Note: the PDK is modified. The flow below ran on IHP SG13G2 with a modified .lib file, in which the cells' delays, pin capacitances and power were randomly rescaled. The results are therefore not those of the original IHP SG13G2. The other PDK files (.lef, .gds, wire RC) are unchanged.

### src/rtl/mem_if_pkg.sv
// Shared definitions for the memory interface: default parameters, FSM state
// encoding and a small state-classification helper.
package mem_if_pkg;

    localparam int ADDR_WIDTH_DEF = 9;
    localparam int TIMEOUT_DEF    = 15;

    typedef enum logic [2:0] {
        IDLE  = 3'd0,
        READ  = 3'd1,
        WRITE = 3'd2,
        LOAD  = 3'd3,
        DONE  = 3'd4
    } mem_state_e;

    // True while the RAM is being accessed and we may be waiting on ram_ready.
    function automatic logic is_access_state(input mem_state_e st);
        return (st == READ) || (st == WRITE);
    endfunction

endpackage

### src/rtl/mem_wait_counter.sv
// Wait-cycle counter for the memory interface timeout (used only when
// MEMIF_TIMEOUT_EN is defined). Counts enabled cycles; 'expired' is high
// during the TIMEOUT-th consecutive enabled cycle.
module mem_wait_counter
    import mem_if_pkg::*;
#(
    parameter int TIMEOUT = TIMEOUT_DEF
) (
    input  logic clock,
    input  logic clear,
    input  logic enable,
    output logic expired
);

    // Width only needs to hold 0..TIMEOUT-1: the count restarts on expiry.
    localparam int CW = (TIMEOUT > 1) ? $clog2(TIMEOUT) : 1;
    localparam logic [CW-1:0] LAST = CW'(TIMEOUT - 1);

    logic [CW-1:0] count_d;
    logic [CW-1:0] count_q;

    assign expired = enable && (count_q == LAST);

    // Next count: advance while waiting, restart when idle or on expiry.
    always_comb begin
        count_d = '0;
        if (enable && !expired) begin
            count_d = count_q + CW'(1);
        end else begin
            count_d = '0;
        end
    end

    // Count register with synchronous clear.
    always_ff @(posedge clock) begin
        if (clear) begin
            count_q <= '0;
        end else begin
            count_q <= count_d;
        end
    end

endmodule

### src/rtl/memory_interface.sv
// Memory interface between the CPU control unit (MAR/MDR) and a RAM with a
// ready handshake. FSM: IDLE -> READ -> LOAD -> DONE or IDLE -> WRITE -> DONE.
// All outputs are registered, decoded from the next state.
// Optional feature: define MEMIF_TIMEOUT_EN to abort a RAM access after
// TIMEOUT cycles without ram_ready (done with error=1).
module memory_interface
    import mem_if_pkg::*;
#(
    parameter int ADDR_WIDTH = ADDR_WIDTH_DEF,
    parameter int TIMEOUT    = TIMEOUT_DEF
) (
    input  logic                  clock,
    input  logic                  clear,
    input  logic                  mem_read,
    input  logic                  mem_write,
    input  logic [31:0]           MARout,
    input  logic [31:0]           MDRout,
    output logic [31:0]           Mdatain,
    output logic                  Read,
    output logic                  MDRload,
    output logic                  busy,
    output logic                  done,
    output logic                  error,
    output logic [ADDR_WIDTH-1:0] ram_addr,
    output logic [31:0]           ram_wdata,
    input  logic [31:0]           ram_rdata,
    output logic                  ram_en,
    output logic                  ram_we,
    input  logic                  ram_ready
);

    mem_state_e            state_d, state_q;
    logic [ADDR_WIDTH-1:0] addr_d, addr_q;
    logic [31:0]           wdata_d, wdata_q;
    logic [31:0]           data_d, data_q;
    logic                  read_d, read_q;
    logic                  mdrload_d, mdrload_q;
    logic                  busy_d, busy_q;
    logic                  done_d, done_q;
    logic                  ram_en_d, ram_en_q;
    logic                  ram_we_d, ram_we_q;
    logic                  expired_s;

    // Only the low ADDR_WIDTH address bits select a RAM word.
    logic unused_mar_s;
    assign unused_mar_s = ^MARout[31:ADDR_WIDTH];

`ifdef MEMIF_TIMEOUT_EN
    logic err_d, err_q;
    logic wait_en_s;

    assign wait_en_s = is_access_state(state_q);

    mem_wait_counter #(
        .TIMEOUT (TIMEOUT)
    ) u_wait_counter (
        .clock   (clock),
        .clear   (clear),
        .enable  (wait_en_s),
        .expired (expired_s)
    );

    // Error flag register, high only in the DONE cycle of a timed-out access.
    always_ff @(posedge clock) begin
        if (clear) begin
            err_q <= 1'b0;
        end else begin
            err_q <= err_d;
        end
    end

    assign error = err_q;
`else
    // Without the timeout feature an access waits for ram_ready forever.
    localparam int unused_timeout_p = TIMEOUT;
    assign expired_s = 1'b0;
    assign error     = 1'b0;
`endif

    // Next-state logic plus address/data latches; requests outside IDLE are dropped.
    always_comb begin
        state_d = state_q;
        addr_d  = addr_q;
        wdata_d = wdata_q;
        data_d  = data_q;
`ifdef MEMIF_TIMEOUT_EN
        err_d   = 1'b0;
`endif
        case (state_q)
            IDLE: begin
                if (mem_read) begin
                    addr_d  = MARout[ADDR_WIDTH-1:0];
                    state_d = READ;
                end else if (mem_write) begin
                    addr_d  = MARout[ADDR_WIDTH-1:0];
                    wdata_d = MDRout;
                    state_d = WRITE;
                end else begin
                    state_d = IDLE;
                end
            end
            READ: begin
                if (ram_ready) begin
                    data_d  = ram_rdata;
                    state_d = LOAD;
                end else if (expired_s) begin
                    state_d = DONE;
`ifdef MEMIF_TIMEOUT_EN
                    err_d   = 1'b1;
`endif
                end else begin
                    state_d = READ;
                end
            end
            WRITE: begin
                if (ram_ready) begin
                    state_d = DONE;
                end else if (expired_s) begin
                    state_d = DONE;
`ifdef MEMIF_TIMEOUT_EN
                    err_d   = 1'b1;
`endif
                end else begin
                    state_d = WRITE;
                end
            end
            LOAD: begin
                state_d = DONE;
            end
            DONE: begin
                state_d = IDLE;
            end
            default: begin
                state_d = IDLE;
            end
        endcase
    end

    // Output decode from the next state so the registered outputs line up with the state.
    always_comb begin
        read_d    = (state_d == LOAD);
        mdrload_d = (state_d == LOAD);
        busy_d    = (state_d != IDLE);
        done_d    = (state_d == DONE);
        ram_en_d  = is_access_state(state_d);
        ram_we_d  = (state_d == WRITE);
    end

    // State, latches and output registers; clear abandons any access in flight.
    always_ff @(posedge clock) begin
        if (clear) begin
            state_q   <= IDLE;
            addr_q    <= '0;
            wdata_q   <= 32'h0000_0000;
            data_q    <= 32'h0000_0000;
            read_q    <= 1'b0;
            mdrload_q <= 1'b0;
            busy_q    <= 1'b0;
            done_q    <= 1'b0;
            ram_en_q  <= 1'b0;
            ram_we_q  <= 1'b0;
        end else begin
            state_q   <= state_d;
            addr_q    <= addr_d;
            wdata_q   <= wdata_d;
            data_q    <= data_d;
            read_q    <= read_d;
            mdrload_q <= mdrload_d;
            busy_q    <= busy_d;
            done_q    <= done_d;
            ram_en_q  <= ram_en_d;
            ram_we_q  <= ram_we_d;
        end
    end

    assign Mdatain   = data_q;
    assign Read      = read_q;
    assign MDRload   = mdrload_q;
    assign busy      = busy_q;
    assign done      = done_q;
    assign ram_addr  = addr_q;
    assign ram_wdata = wdata_q;
    assign ram_en    = ram_en_q;
    assign ram_we    = ram_we_q;

endmodule

### config.mk
export PLATFORM = ihp-sg13g2
export DESIGN_NAME = memory_interface
export DESIGN_NICKNAME = d
export VERILOG_FILES = /design/src/rtl/mem_if_pkg.sv /design/src/rtl/mem_wait_counter.sv /design/src/rtl/memory_interface.sv
export SDC_FILE = /design/constraint.sdc
export NUM_CORES = 1
export LEC_CHECK = 0
export ABC_AREA = 1
export BUFFER_PORTS_ARGS = -buffer_cell sg13g2_buf_2
export CORE_MARGIN = 20
export CORE_UTILIZATION = 48
export DETAILED_ROUTE_END_ITERATION = 10
export GPL_ROUTABILITY_DRIVEN = 0
export LIB_FILES = /design/modified/sg13g2_stdcell_typ_1p20V_25C.lib
export PLACE_DENSITY = 0.81
export SYNTH_ARGS = -nofsm -noshare
export SYNTH_HDL_FRONTEND = slang
export SYNTH_SLANG_ARGS = --single-unit
### constraint.sdc
create_clock -name clock -period 1.9 [get_ports clock]
set_input_delay 0.475 -clock clock [delete_from_list [all_inputs] [get_ports clock]]
set_output_delay 0.475 -clock clock [all_outputs]
set_load 0.01 [all_outputs]
### ihp-sg13g2_excerpts/config.mk
# Excerpt of ihp-sg13g2/config.mk
# A value set with ?= is a default, which the design's own settings replace.
export DONT_USE_CELLS += \
sg13g2_lgcp_1 \
sg13g2_sighold \
sg13g2_slgcp_1 \
sg13g2_dfrbp_2
export IO_PLACER_V ?= Metal2
export IO_PLACER_H ?= Metal3
export CORE_MARGIN ?= 17.5
export PLACE_DENSITY ?= 0.65
export MIN_ROUTING_LAYER    ?= Metal2
export MAX_ROUTING_LAYER    ?= Metal5
### ihp-sg13g2_excerpts/tech.lef
# Excerpt of ihp-sg13g2/lef/sg13g2_tech.lef
LAYER Metal2
  TYPE ROUTING ;
  DIRECTION VERTICAL ;
  PITCH 0.48 ;
  WIDTH 0.20 ;
END Metal2
LAYER Metal3
  TYPE ROUTING ;
  DIRECTION HORIZONTAL ;
  PITCH 0.42 ;
  WIDTH 0.20 ;
END Metal3
LAYER Metal4
  TYPE ROUTING ;
  DIRECTION VERTICAL ;
  PITCH 0.48 ;
  WIDTH 0.20 ;
END Metal4
LAYER Metal5
  TYPE ROUTING ;
  DIRECTION HORIZONTAL ;
  PITCH 0.42 ;
  WIDTH 0.20 ;
END Metal5
# Excerpt of ihp-sg13g2/lef/sg13g2_stdcell.lef
SITE CoreSite
  CLASS CORE ;
  SIZE 0.48 BY 3.78 ;
END CoreSite
### ihp-sg13g2_excerpts/setRC.tcl
# Excerpt of ihp-sg13g2/setRC.tcl
# Resistance in kohm and capacitance in pF, per um of wire. Final timing uses extracted values instead.
set_layer_rc -layer Metal2 -resistance 2.53519E-03 -capacitance 1.69121E-04
set_layer_rc -layer Metal3 -resistance 1.54329E-03 -capacitance 1.82832E-04
set_layer_rc -layer Metal4 -resistance 6.31424E-04 -capacitance 1.66454E-04
set_layer_rc -layer Metal5 -resistance 6.84051E-04 -capacitance 8.57431E-05
set_wire_rc -signal -resistance 2.07259E-03 -capacitance 1.73072E-04
set_wire_rc -clock -resistance 2.48603E-03 -capacitance 1.44812E-04
### ihp-sg13g2_excerpts/modified/cells.lib
/* modified .lib (not the original values) */
/* An excerpt, not the whole library; the values are the modified ones that the flow read. It holds,
   for a selection of cell families, the type with the most total area after synthesis (run 1). It
   also covers part of the worst setup path after layout (run 1). Delay tables are given for some
   arcs of that path, cut to the rows and columns near its slews and loads. Further tables are
   examples, with their first few index points only. Other cells, attributes and tables are omitted.
   */
/* /design/modified/sg13g2_stdcell_typ_1p20V_25C.lib (modified) */
library (sg13g2_stdcell_typ_1p20V_25C) {
  delay_model : table_lookup;
  capacitive_load_unit (1,pf);
  leakage_power_unit : "1pW";
  time_unit : "1ns";
  voltage_unit : "1V";
  nom_voltage : 1.2;
  power_lut_template (POWER_7x7ds1) {
    variable_1 : input_transition_time;
    variable_2 : total_output_net_capacitance;
  }
  lu_table_template (TIMING_DELAY_7x7ds1) {
    variable_1 : input_net_transition;
    variable_2 : total_output_net_capacitance;
  }
  power_lut_template (passive_POWER_7x1ds1) {
    variable_1 : input_transition_time;
  }
  cell (sg13g2_a21oi_1) {
    area : 9.072;
    cell_leakage_power : 85.8578;
    pin (Y) {
      direction : "output";
      function : "!((A1*A2)+B1)";
      max_capacitance : 0.3;
      timing () {
        related_pin : "A1";
        timing_sense : negative_unate;
        timing_type : combinational;
        cell_rise (TIMING_DELAY_7x7ds1) {
          index_1 ("0.0186, 0.0966");
          index_2 ("0.001, 0.0234, 0.039");
          values ( \
            "0.0558231, 0.212657, 0.319796", \
            "0.0864509, 0.251283, 0.358927" \
          );
        }
      }
    }
    pin (A1) {
      direction : "input";
      capacitance : 0.00235086;
    }
    pin (A2) {
      direction : "input";
      capacitance : 0.0023786;
    }
    pin (B1) {
      direction : "input";
      capacitance : 0.00224507;
    }
  }
  cell (sg13g2_and2_1) {
    area : 9.072;
    cell_leakage_power : 170.636;
    pin (X) {
      direction : "output";
      function : "(A*B)";
      max_capacitance : 0.3;
      timing () {
        related_pin : "A";
        timing_sense : positive_unate;
        timing_type : combinational;
        cell_rise (TIMING_DELAY_7x7ds1) {
          index_1 ("0.0186, 0.0966, 0.174");
          index_2 ("0.001, 0.0234");
          values ( \
            "0.0875127, 0.178308", \
            "0.130003, 0.222083", \
            "0.157887, 0.251057" \
          );
        }
      }
    }
    pin (A) {
      direction : "input";
      capacitance : 0.00216118;
    }
    pin (B) {
      direction : "input";
      capacitance : 0.0021557;
    }
  }
  cell (sg13g2_buf_8) {
    area : 23.5872;
    cell_leakage_power : 533.371;
    pin (X) {
      direction : "output";
      function : "A";
      max_capacitance : 2.4;
      timing () {
        related_pin : "A";
        timing_sense : positive_unate;
        timing_type : combinational;
        cell_rise (TIMING_DELAY_7x7ds1) {
          index_1 ("0.0186, 0.0966");
          index_2 ("0.001, 0.1872");
          values ( \
            "0.1123, 0.258709", \
            "0.188294, 0.337067" \
          );
        }
      }
      internal_power () {
        related_pin : "A";
        rise_power (POWER_7x7ds1) {
          index_1 ("0.0186, 0.0966, 0.174");
          index_2 ("0.001, 0.1872, 0.312");
          values ( \
            "0.0387513, 0.0431832, 0.0434074", \
            "0.037988, 0.0410547, 0.0421151", \
            "0.038465, 0.0404128, 0.040655" \
          );
        }
      }
    }
    pin (A) {
      direction : "input";
      capacitance : 0.00959367;
    }
  }
  cell (sg13g2_dfrbpq_1) {
    area : 48.9888;
    cell_leakage_power : 454.359;
    pin (Q) {
      direction : "output";
      function : "IQ";
      max_capacitance : 0.3;
    }
    pin (CLK) {
      direction : "input";
      capacitance : 0.00213265;
      internal_power () {
        rise_power (passive_POWER_7x1ds1) {
          index_1 ("0.0186, 0.0966");
          values ( \
            "0.0161283, 0.0155643" \
          );
        }
      }
    }
    pin (D) {
      direction : "input";
      capacitance : 0.00109311;
    }
    pin (RESET_B) {
      direction : "input";
      capacitance : 0.00391673;
    }
    ff (IQ,IQN) {
      clear : "RESET_B'";
      clocked_on : "CLK";
      next_state : "D";
    }
  }
  cell (sg13g2_dfrbpq_2) {
    area : 50.8032;
    pin (Q) {
      direction : "output";
      function : "IQ";
      max_capacitance : 0.6;
      timing () {
        related_pin : "CLK";
        timing_sense : non_unate;
        timing_type : rising_edge;
        cell_rise (TIMING_DELAY_7x7ds1) {
          index_1 ("0.0186, 0.0966");
          index_2 ("0.001, 0.0468, 0.078");
          values ( \
            "0.259592, 0.37083, 0.438346", \
            "0.317793, 0.429017, 0.496482" \
          );
        }
      }
    }
    pin (CLK) {
      direction : "input";
      capacitance : 0.00213988;
    }
    pin (D) {
      direction : "input";
      capacitance : 0.00109593;
    }
    pin (RESET_B) {
      direction : "input";
      capacitance : 0.00395065;
    }
    ff (IQ,IQN) {
      clear : "RESET_B'";
      clocked_on : "CLK";
      next_state : "D";
    }
  }
  cell (sg13g2_inv_1) {
    area : 5.4432;
    cell_leakage_power : 49.1425;
    pin (Y) {
      direction : "output";
      function : "!(A)";
      max_capacitance : 0.3;
      timing () {
        related_pin : "A";
        timing_sense : negative_unate;
        timing_type : combinational;
        cell_rise (TIMING_DELAY_7x7ds1) {
          index_1 ("0.0186, 0.0966");
          index_2 ("0.001, 0.0234, 0.039");
          values ( \
            "0.0355769, 0.146872, 0.221677", \
            "0.0689118, 0.220366, 0.298152" \
          );
        }
      }
    }
    pin (A) {
      direction : "input";
      capacitance : 0.0028101;
    }
  }
  cell (sg13g2_nand2_1) {
    area : 7.2576;
    cell_leakage_power : 112.119;
    pin (Y) {
      direction : "output";
      function : "!(A*B)";
      max_capacitance : 0.3;
      timing () {
        related_pin : "A";
        timing_sense : negative_unate;
        timing_type : combinational;
        cell_rise (TIMING_DELAY_7x7ds1) {
          index_1 ("0.0186, 0.0966, 0.174");
          index_2 ("0.001, 0.0234, 0.039");
          values ( \
            "0.045436, 0.173721, 0.260192", \
            "0.0874112, 0.259026, 0.348582", \
            "0.108359, 0.326616, 0.426868" \
          );
        }
      }
    }
    pin (A) {
      direction : "input";
      capacitance : 0.00334768;
    }
    pin (B) {
      direction : "input";
      capacitance : 0.00345462;
    }
  }
  cell (sg13g2_nor2_1) {
    area : 7.2576;
    cell_leakage_power : 97.8497;
    pin (Y) {
      direction : "output";
      function : "!(A+B)";
      max_capacitance : 0.3;
      timing () {
        related_pin : "A";
        timing_sense : negative_unate;
        timing_type : combinational;
        cell_rise (TIMING_DELAY_7x7ds1) {
          index_1 ("0.0186, 0.0966, 0.174");
          index_2 ("0.001, 0.0234, 0.039");
          values ( \
            "0.0666972, 0.274938, 0.417687", \
            "0.104321, 0.324424, 0.467652", \
            "0.124764, 0.367602, 0.512657" \
          );
        }
      }
      internal_power () {
        related_pin : "B";
        rise_power (POWER_7x7ds1) {
          index_1 ("0.0186, 0.0966, 0.174");
          index_2 ("0.001, 0.0234, 0.039");
          values ( \
            "0.0029629, 0.00351708, 0.00352041", \
            "0.00285225, 0.00318111, 0.00322822", \
            "0.00305664, 0.00315177, 0.00317702" \
          );
        }
      }
    }
    pin (A) {
      direction : "input";
      capacitance : 0.00304068;
    }
    pin (B) {
      direction : "input";
      capacitance : 0.00291906;
    }
  }
  cell (sg13g2_o21ai_1) {
    area : 9.072;
    cell_leakage_power : 191.226;
    pin (Y) {
      direction : "output";
      function : "!((A1+A2)*B1)";
      max_capacitance : 0.3;
      timing () {
        related_pin : "A1";
        timing_sense : negative_unate;
        timing_type : combinational;
        cell_rise (TIMING_DELAY_7x7ds1) {
          index_1 ("0.0186, 0.0966, 0.174");
          index_2 ("0.001, 0.0234, 0.039");
          values ( \
            "0.108952, 0.364512, 0.539504", \
            "0.155418, 0.417332, 0.592785", \
            "0.185631, 0.462537, 0.638632" \
          );
        }
      }
    }
    pin (A1) {
      direction : "input";
      capacitance : 0.00300068;
    }
    pin (A2) {
      direction : "input";
      capacitance : 0.00297313;
    }
    pin (B1) {
      direction : "input";
      capacitance : 0.00285657;
    }
  }
  cell (sg13g2_or2_1) {
    area : 9.072;
    cell_leakage_power : 93.0649;
    pin (X) {
      direction : "output";
      function : "(A+B)";
      max_capacitance : 0.3;
      timing () {
        related_pin : "A";
        timing_sense : positive_unate;
        timing_type : combinational;
        cell_rise (TIMING_DELAY_7x7ds1) {
          index_1 ("0.0186, 0.0966, 0.174");
          index_2 ("0.001, 0.0234, 0.039");
          values ( \
            "0.0597487, 0.129681, 0.17572", \
            "0.0991422, 0.16963, 0.215725", \
            "0.124547, 0.195956, 0.242008" \
          );
        }
      }
    }
    pin (A) {
      direction : "input";
      capacitance : 0.00278969;
    }
    pin (B) {
      direction : "input";
      capacitance : 0.00259575;
    }
  }
  cell (sg13g2_tiehi) {
    area : 7.2576;
    cell_leakage_power : 65.034;
    pin (L_HI) {
      direction : "output";
      function : "1";
    }
  }
}
# results with the modified .lib
Use of the excerpt's cells after synthesis (run 1):

Cells by type
* dfrbpq_1: count 80, area of all instances 3919.1 um^2
* nor2_1: count 112, area of all instances 812.9 um^2
* buf_8: count 10, area of all instances 235.9 um^2
* a21oi_1: count 13, area of all instances 117.9 um^2
* inv_1: count 4, area of all instances 21.8 um^2
* or2_1: count 2, area of all instances 18.1 um^2
* nand2_1: count 2, area of all instances 14.5 um^2
* and2_1: count 1, area of all instances 9.1 um^2
* o21ai_1: count 1, area of all instances 9.1 um^2
* tiehi: count 1, area of all instances 7.3 um^2
* other types (14): count 129, area of all instances 1458.7 um^2
* all cells: count 355, area of all instances 6624.3 um^2

Slew, load and delay along the final worst setup path (run 1):

With extracted wires. A load is pins plus wire; the timer also models wire resistance, so a delay can differ from the table's value at that load.

* path type: register to output
* clock arrival at the launching flip-flop: 0.7697 ns

Arc by arc
* dfrbpq_2: pins CLK to Q, transitions rise to rise, input wire delay 0.0000 ns, slew at the input 0.0830 ns, fanout 3, output load 0.0250 pF, arc delay 0.3656 ns, output arrival 1.1353 ns
* buf_8: pins A to X, transitions rise to rise, input wire delay 0.0004 ns, slew at the input 0.0964 ns, fanout 2, output load 0.0160 pF, arc delay 0.2001 ns, output arrival 1.3359 ns
* buf_8: pins A to X, transitions rise to rise, input wire delay 0.0001 ns, slew at the input 0.0503 ns, fanout 1, output load 0.0210 pF, arc delay 0.1589 ns, output arrival 1.4949 ns

* data arrival time: 1.4955 ns
* data required time: 1.4250 ns
* path slack: -0.0705 ns

# results with the modified .lib
==> results of run 1 <==
## stage by stage
step	power (mW)	setup slack (ps)
final	5.24	-70.5
after global routing	5.38	-171
after CTS	5.23	-153
after detailed placement	4.18	-208
after global placement	4.16	-159
after floorplan	3.91	131
## synthesized netlist by cell type
cell,number,area share [%]
buf_1,11,1.2
dfrbpq_1,80,59
nor3_2,31,7.6
nand2_2,1,0.16
buf_8,10,3.6
a22oi_1,1,0.16
and2_1,1,0.14
inv_4,1,0.16
tielo,1,0.11
or3_1,1,0.19
buf_2,3,0.41
or2_2,1,0.16
nor3_1,34,4.7
or2_1,2,0.27
nor2b_1,9,1.2
o21ai_1,1,0.14
inv_1,4,0.33
nor2_1,112,12
inv_8,1,0.27
tiehi,1,0.11
buf_4,1,0.22
nand2_1,2,0.22
a21oi_1,13,1.8
nor2_2,33,5.4
## flip-flops by register name (all words and copies together) (netlist names)
register	flops
state_q	3
ram_addr	9
MDRload	1
ram_wdata	32
Mdatain	32
busy	1
ram_we	1
ram_en	1
## power by group through the flow
stage,Clock (mW),Combinational [mW],Sequential [mW]
detailed placement,0,0.536,3.64
finish,1.11,0.571,3.57
global placement,0,0.522,3.64
CTS,1.12,0.550,3.56
global route,1.19,0.624,3.57
floorplan,0,0.253,3.66
## tightest hold or removal path: stages
cell and delay (ps):
buf_2 120, nor2_2 100, nor3_2 70
## final cells by class
type	count	area [sq um]	share of cell area (%)
timing repair buffer	231	2570	26.1
sequential	80	3950	40.1
tie	81	588	5.97
clock buffer	17	392	3.98
inverter	6	50.8	0.516
multi-input combinational	242	2300	23.4
## logic make-up after synthesis
group | Yosys count | synth area share (%)
AO/OA/AOI/OAI | 15 | 2.08
buffers and inverters | 31 | 6.16
flip-flops | 80 | 59.2
other | 2 | 0.219
AND/OR/NAND/NOR | 227 | 32.4
## path summary, 6_finish.rpt
kind | to | slack [ps] | depth (start not counted)
max | done | -70 | 2
max reg2reg | Mdatain[18] | 30 | 6
min reg2reg | Mdatain[22] | 530 | 2
min | Mdatain[24] | 40 | 3
## routing by layer
layer   vias up  track usage, %  wire, microns
Metal2     1345            21.4           8560
Metal3       24            12.7           6480
Metal1     1735               -              -
Metal5        -               0              0
Metal4        0               0            139
## timing repair
item,in CTS,in global routing
gates resized for setup,1,23
setup endpoints to repair,6,39
pin swaps,2,0
hold endpoints to repair,8,8
gates cloned,0,0
setup buffers,2,2
hold buffers,8,8
==> summary.md, run 1 <==
| Metric | Value |
|---|---|
| Drt total wl | 15200 microns |
| CP Data Arrival Time | 1500 ps |
| Tap Cells | 0 |
| Vias in the first global route | 3284 |
| Setup repair after global routing missed its margin | yes |
| Die area | 24800 sq um |
| Rows | 30 |
| Int Power | 4.54 mW |
| Clock power share | 21.1% |
| # clock sinks | 80 |
| Pins over their fanout limit | 1 |
| Peak VDD IR | 0.00849 V |
| CP most frequent cell | buf_8 |
| Largest net degree at the start of global routing | 17 |
| Synth Area per Inst | 18.7 sq um |
| Worst path required time | 1420 ps |
| Routed vias | 3104 |
| Post-Syn Instances | 355 |
| Total number of H-tree levels | 4 |
| Fill count | 580 |
| Die H | 157 microns |
| Area grow syn2layout | 48.6% |
| Most frequent cells in the layout | buf_2 (157), nor2_1 (112), tiehi (80) |
| Final Util | 74.1% |
| CTS tree | built |
| Slew Limit Fails | 0 |
| Unique masters post-synth | 24 |
| DR vias/cell | 4.72 |
| Clock Skews | 4.74 ps |
| Most common cell after layout, fill and taps aside | buf_2 |
| First-pass GRT wire length | 22300 microns |
| Root Buffer Master | buf_4 |
| Core area | 13300 sq um |
| CP cell instances | buf_8 -> buf_8 |
| Cells after DPL | 620 |
| Worst-path fanout max | 3 |
| Hold Worst Slack | 38.6 ps |
| 1st-iter DRT viols | 99 |
| Seq/Total Area, Yosys | 59.2% |
| Clock buffer depth | 2 |
| First-pass DRT Iterations | 4 |
| Actual slew at the worst max-slew pin | 465 ps |
| Slowest-stage cell, CP | dfrbpq_2 |
| Clk Latency, worst-skew pair | 770 ps |
| Layout cell share with drive strength beyond 1 | 43.5% |
| Total of max-cap violations | 0 |
| F_max | 0.507 GHz |
| Worst reg2reg path startpoint | state_q[0] |
| Buf/Inv on CP | 2 |
| Relative slew slack | 81.5% |
| Fraction of power consumed by sequential logic | 68.0% |
| Remaining Overflow, GRT | 0 |
| Final Hold Fails | 0 |
| Initial Utilization | 49.9% |
| Ys Warns | 1 |
| Total CTS buffers | 17 |
| LEAKAGE | 301 nW |
| Min-delay src | ram_rdata[24] |
| Sw Share | 13.5% |
| Failing checks | fanout limit, setup timing |
| Final instance area | 9840 sq um |
| Pwr Density | 533 nW/um^2 |
| Comb pwr share | 10.9% |
| Tmin final | 1970 ps |
| Residual DRC | 0 |
| WS Path Type | flop to output port |
| Reg clk slew, reported paths | 90 ps |
| Endpoint class of the critical path | output port |
| Status | finished with violations |
| Die width | 157 microns |
| Final worst slack | -70.5 ps |
| Endpoints failing setup | 1 |
| Antenna cells | 0 |
| Psw | 0.707 mW |
| # IOs | 181 |
| Delay-heaviest family, CP | flip-flops |
| Non-Filler Instances | 657 |
| Hold Path Class | primary input to flop |
| Total track usage | 8.26% |
| Placed cell areas | 9060 sq um |
| Number of port buffers | 156 |
| Netlist Area Pre-Place | 6620 sq um |
| ANT nets after route | 0 |
| Post-DP HPWL | 12400 microns |
| Final worst path period share | 104% |
| Worst Setup SP | state_q[2] |
| Setup crit start kind | flop |
| Layout Nets | 760 |
| WL per Instance | 23.1 microns |
| Worst path max stage delay | 370 ps |
| Seq cells post-synth | 80 |
| Initial antenna violation count | 0 |
| Total negative setup slack | -70.5 ps |
Power figures use the tool's default switching activity.
==> run 2, diff against run 1 <==
Settings changed: CORE_UTILIZATION 48 to 49, CTS_BUF_LIST set to sg13g2_buf_4, PLACE_DENSITY 0.81 to 0.83.
# results with the modified .lib
==> summary.md, run 2 (synthesized netlist as in run 1, its figures left out) <==
| Metric | Value |
|---|---|
| Wl on Metal2 | 8220 microns |
| Total track usage | 8.30% |
| Worst Setup SP | state_q[2] |
| CP cell instances | nor2_2 -> nand2_2 -> buf_8 -> inv_8 -> buf_8 -> nor2_1 -> nor3_1 |
| R2R depth | 7 |
| Worst reg2reg path startpoint | state_q[2] |
| First-pass GRT wire length | 22000 microns |
| # IOs | 181 |
| Most common cell after layout, fill and taps aside | buf_2 |
| Endpoints failing setup | 0 |
| Layout cell share with drive strength beyond 1 | 42.3% |
| Die area | 24400 sq um |
| ANT nets after route | 0 |
| Worst path max stage delay | 370 ps |
| Setup repair after global routing missed its margin | no |
| Setup crit end | Mdatain[31] |
| Clock Skews | 6.88 ps |
| Actual slew at the worst max-slew pin | 473 ps |
| Root Buffer Master | buf_4 |
| Total negative setup slack | 0 ps |
| Worst-path fanout max | 8 |
| Critical path depth | 7 |
| Final Hold Fails | 0 |
| WL per Instance | 23.6 microns |
| Total CTS buffers | 17 |
| WL Metal4 | 149 microns |
| Slowest-stage cell, CP | dfrbpq_2 |
| Most frequent cells in the layout | buf_2 (165), nor2_1 (112), tiehi (80) |
| F_max | 0.564 GHz |
| Reg clk slew, reported paths | 90 ps |
| Cells after DPL | 616 |
| CP Data Arrival Time | 2190 ps |
| Clk Latency, worst-skew pair | 660 ps |
| Post-DP HPWL | 12400 microns |
| Status | finished with violations |
| Worst path required time | 2320 ps |
| Pins over their fanout limit | 1 |
| Hold Path Class | primary input to flop |
| Residual DRC | 0 |
| Tmin final | 1770 ps |
| DR top layer | Metal4 |
| Remaining Overflow, GRT | 0 |
| Sequential cell area | 3920 sq um |
| Die H | 156 microns |
| DR vias/cell | 4.82 |
| Total Power | 4.74 mW |
| Vias in the first global route | 3256 |
| Delay-heaviest family, CP | simple AND/OR/NAND/NOR gates |
| Antenna cells | 0 |
| Fill count | 649 |
| Tap Cells | 0 |
| LEAKAGE | 315 nW |
| Multi-input gate area | 2280 sq um |
| Drt total wl | 14900 microns |
| Reg-to-Reg End | Mdatain[31] |
| Die width | 156 microns |
| Routed vias | 3049 |
| Buf/Inv on CP | 3 |
| Total number of H-tree levels | 4 |
| Initial Utilization | 50.5% |
| Failing checks | fanout limit |
| Final worst path period share | 93.3% |
| Metal3 wire length | 6580 microns |
| WS Path Type | flop to flop |
| CP most frequent cell | buf_8 |
| Area grow syn2layout | 38.1% |
| Peak VDD IR | 0.00531 V |
| Core area | 13100 sq um |
| Rows | 30 |
| Layout Nets | 736 |
| R2R setup slack | 130 ps |
| Total of max-cap violations | 0 |
| Setup crit start kind | flop |
| Clock buffer depth | 2 |
| Initial antenna violation count | 0 |
| 1st-iter DRT viols | 144 |
| Endpoint class of the critical path | flop |
| # clock sinks | 80 |
| First-pass DRT Iterations | 4 |
| Relative slew slack | 81.1% |
| Post-CTS Setup Bufs | 0 |
| Pwr Density | 518 nW/um^2 |
| Largest net degree at the start of global routing | 17 |
| Slew Limit Fails | 0 |
| Non-Filler Instances | 633 |
| Number of port buffers | 156 |
| CTS tree | built |
run 2: cell types whose count changed in the layout (fill, tap and decap cells not counted):
cell	change
buf_8	-24
nor3_2	-2
inv_4	-1
inv_8	+1
dlygate4sd3_1	-16
buf_1	-5
buf_16	-2
dfrbpq_1	+13
dfrbpq_2	-13
nor3_1	+2
buf_4	+15
buf_2	+8
run 2: metal layers:
| metal | global-route usage, % | vias to the layer above |
|---|---|---|
| Metal5 | 0 | - |
| Metal4 | 0 | 0 |
| Metal3 | 12.9 | 31 |
| Metal2 | 21.3 | 1333 |
| Metal1 | - | 1685 |
run 2: worst reg2reg max path, stage by stage (launching register included):
cell and delay (ps):
dfrbpq_2 370, nor2_2 180, nand2_2 190, buf_8 270, inv_8 100, buf_8 200
nor2_1 70, nor3_1 150
run 2: worst min path at each step:
stage / end / from / depth (start not counted)
3_3_place_gp: Mdatain[31] / Mdatain[31] / 2
4_1_cts: ram_addr[6] / MARout[6] / 3
3_5_place_dp: ram_wdata[31] / ram_wdata[31] / 2
5_1_grt: ram_addr[0] / MARout[0] / 3
6_report: ram_addr[6] / MARout[6] / 3
2_1_floorplan: Mdatain[0] / Mdatain[0] / 2
run 2: final cells by class:
class	count	area share, %
inverters	6	0.635
multi-input cells	242	25.0
clock buffers	17	2.70
repair buffers	207	22.4
tie cells	81	6.43
flip-flops and latches	80	42.9
run 2: what timing repair did:
action                                  in CTS  in global routing
endpoints found under the setup margin       1                 34
hold buffers                                 0                  0
gates resized for setup                      1                 15
run 2: metrics by stage:
stage	setup WS, ps	utilization (%)	hold slack (ps)	instance area [sq um]
after CTS	11.1	69.0	63.2	9050
after global placement	-51.9	67.1	494	8810
after floorplan	131	-	521	7200
after detailed placement	-177	67.1	498	8810
final	127	69.7	94.3	9150
after global routing	12.3	69.7	49.8	9150
run 2: where the power goes:
| group | internal, mW | switching, mW |
|---|---|---|
| combinational | 0.262 | 0.255 |
| sequential | 3.51 | 0.0431 |
| clock | 0.346 | 0.321 |
==> run 3, diff against run 2 <==
Settings changed: PLACE_DENSITY 0.83 to 0.9.
# results with the modified .lib
==> summary.md, run 3 (synthesized netlist as in run 1, its figures left out) <==
| Metric | Value |
|---|---|
| Clk Latency, worst-skew pair | 660 ps |
| Most common cell after layout, fill and taps aside | buf_2 |
| 1st-iter DRT viols | 112 |
| Relative slew slack | 81.7% |
| Tap Cells | 0 |
| Clock Skews | 14.1 ps |
| WL per Instance | 23.4 microns |
| Reg clk slew, reported paths | 100 ps |
| Wl on Metal2 | 8030 microns |
| Die H | 156 microns |
| Total track usage | 8.21% |
| Setup repair after global routing missed its margin | yes |
| Number of port buffers | 156 |
| Hold Worst Slack | 88.8 ps |
| First-pass DRT Iterations | 4 |
| Post-DP HPWL | 12500 microns |
| Critical path depth | 7 |
| Residual DRC | 0 |
| Clock buffer depth | 2 |
| WL Metal4 | 92 microns |
| Largest net degree at the start of global routing | 17 |
| CTS tree | built |
| Pins over their fanout limit | 1 |
| Core area | 13100 sq um |
| DR vias/cell | 4.75 |
| Root Buffer Master | buf_4 |
| Die width | 156 microns |
| CP cell instances | and2_1 -> nand2_2 -> buf_8 -> inv_8 -> buf_1 -> nor2_1 -> nor3_2 |
| Endpoints failing setup | 0 |
| Reg-to-Reg End | Mdatain[17] |
| ANT nets after route | 0 |
| R2R depth | 7 |
| Buf/Inv on CP | 3 |
| Routed vias | 3000 |
| Total CTS buffers | 17 |
| LEAKAGE | 321 nW |
| Actual slew at the worst max-slew pin | 459 ps |
| Vias in the first global route | 3222 |
| Non-Filler Instances | 632 |
| Remaining Overflow, GRT | 0 |
| Final Hold Fails | 0 |
| Setup crit start kind | flop |
| Layout Nets | 735 |
| Slowest-stage cell, CP | dfrbpq_2 |
| Initial antenna violation count | 0 |
| Final worst path period share | 95.2% |
| Initial Utilization | 50.5% |
| Worst path required time | 2320 ps |
| Cells after DPL | 613 |
| Pwr Density | 521 nW/um^2 |
| Worst-path fanout max | 8 |
| Hold Path Class | primary input to flop |
| Worst path max stage delay | 370 ps |
| Worst Setup SP | state_q[0] |
| Delay-heaviest family, CP | buffers and inverters |
| Worst reg2reg path startpoint | state_q[0] |
| F_max | 0.553 GHz |
| Total of max-cap violations | 0 |
| Tmin final | 1810 ps |
| Die area | 24400 sq um |
| Slew Limit Fails | 0 |
| Area grow syn2layout | 37.0% |
| Endpoint class of the critical path | flop |
| Total number of H-tree levels | 4 |
| Total negative setup slack | 0 ps |
| R2R setup slack | 90 ps |
| Status | finished with violations |
| First-pass GRT wire length | 22000 microns |
| Failing checks | fanout limit |
| Layout cell share with drive strength beyond 1 | 42.1% |
| Most frequent cells in the layout | buf_2 (168), nor2_1 (112), tiehi (80) |
| Setup crit end | Mdatain[17] |
| Antenna cells | 0 |
| Metal3 wire length | 6690 microns |
| # clock sinks | 80 |
| # IOs | 181 |
| CP Data Arrival Time | 2230 ps |
| Final Util | 69.2% |
| Rows | 30 |
| Peak VDD IR | 0.00593 V |
| Drt total wl | 14800 microns |
| WS Path Type | flop to flop |
-- run 3: cell types whose count changed in the layout (fill, tap and decap cells not counted) --
cell | before | now
buf_4 | 17 | 19
or3_1 | 0 | 1
inv_4 | 0 | 1
inv_8 | 2 | 1
buf_2 | 165 | 168
or3_2 | 1 | 0
buf_8 | 15 | 8
buf_16 | 0 | 1
-- run 3: final cells by class --
class / instances / area, sq um
sequential: 80 / 3920
inverter: 6 / 50.8
clock buffer: 17 / 247
fill: 644 / 4040
tie: 81 / 588
timing repair buffer: 206 / 1980
multi-input combinational: 242 / 2280
-- run 3: repair_timing --
item                                    4_1_cts  5_1_grt
gates resized for setup                       0        7
endpoints found under the hold margin         0        0
hold buffers                                  0        0
setup buffers                                 0        2
endpoints found under the setup margin        0       35
-- run 3: through the flow --
| step | cell area [sq um] | setup WS (ps) | power, mW |
|---|---|---|---|
| floorplan | 7200 | 131 | 3.91 |
| global placement | 8790 | -67.6 | 4.12 |
| detailed placement | 8790 | -137 | 4.14 |
| CTS | 9040 | 23.3 | 4.75 |
| global route | 9070 | -17.2 | 4.86 |
| finish | 9070 | 91.6 | 4.73 |
-- run 3: power breakdown --
group / internal (mW) / switching, mW / total [mW]
logic: 0.252 / 0.250 / 0.502
clock network: 0.346 / 0.326 / 0.672
registers: 3.51 / 0.0414 / 3.55
-- run 3: how the worst min path moves through the flow --
stage                               end  slack [ps]           from  depth (start not counted)
final                       ram_addr[1]          90      MARout[1]                          3
after global routing        ram_addr[5]          40      MARout[5]                          3
after CTS                   ram_addr[1]          60      MARout[1]                          3
after detailed placement  ram_wdata[22]         500  ram_wdata[22]                          2
after global placement    ram_wdata[27]         500  ram_wdata[27]                          2
after floorplan              Mdatain[0]         520     Mdatain[0]                          2
-- run 3: worst min-delay path, stage by stage --
cell and delay (ps):
buf_2 110, a21oi_1 80, nor2_1 50
-- run 3: routing by layer --
metal / global-route usage, % / part of all wire [%]
Metal2: 20.6 / 54
Metal3: 13.1 / 45
Metal4: 0 / 0.62
Metal5: 0 / 0
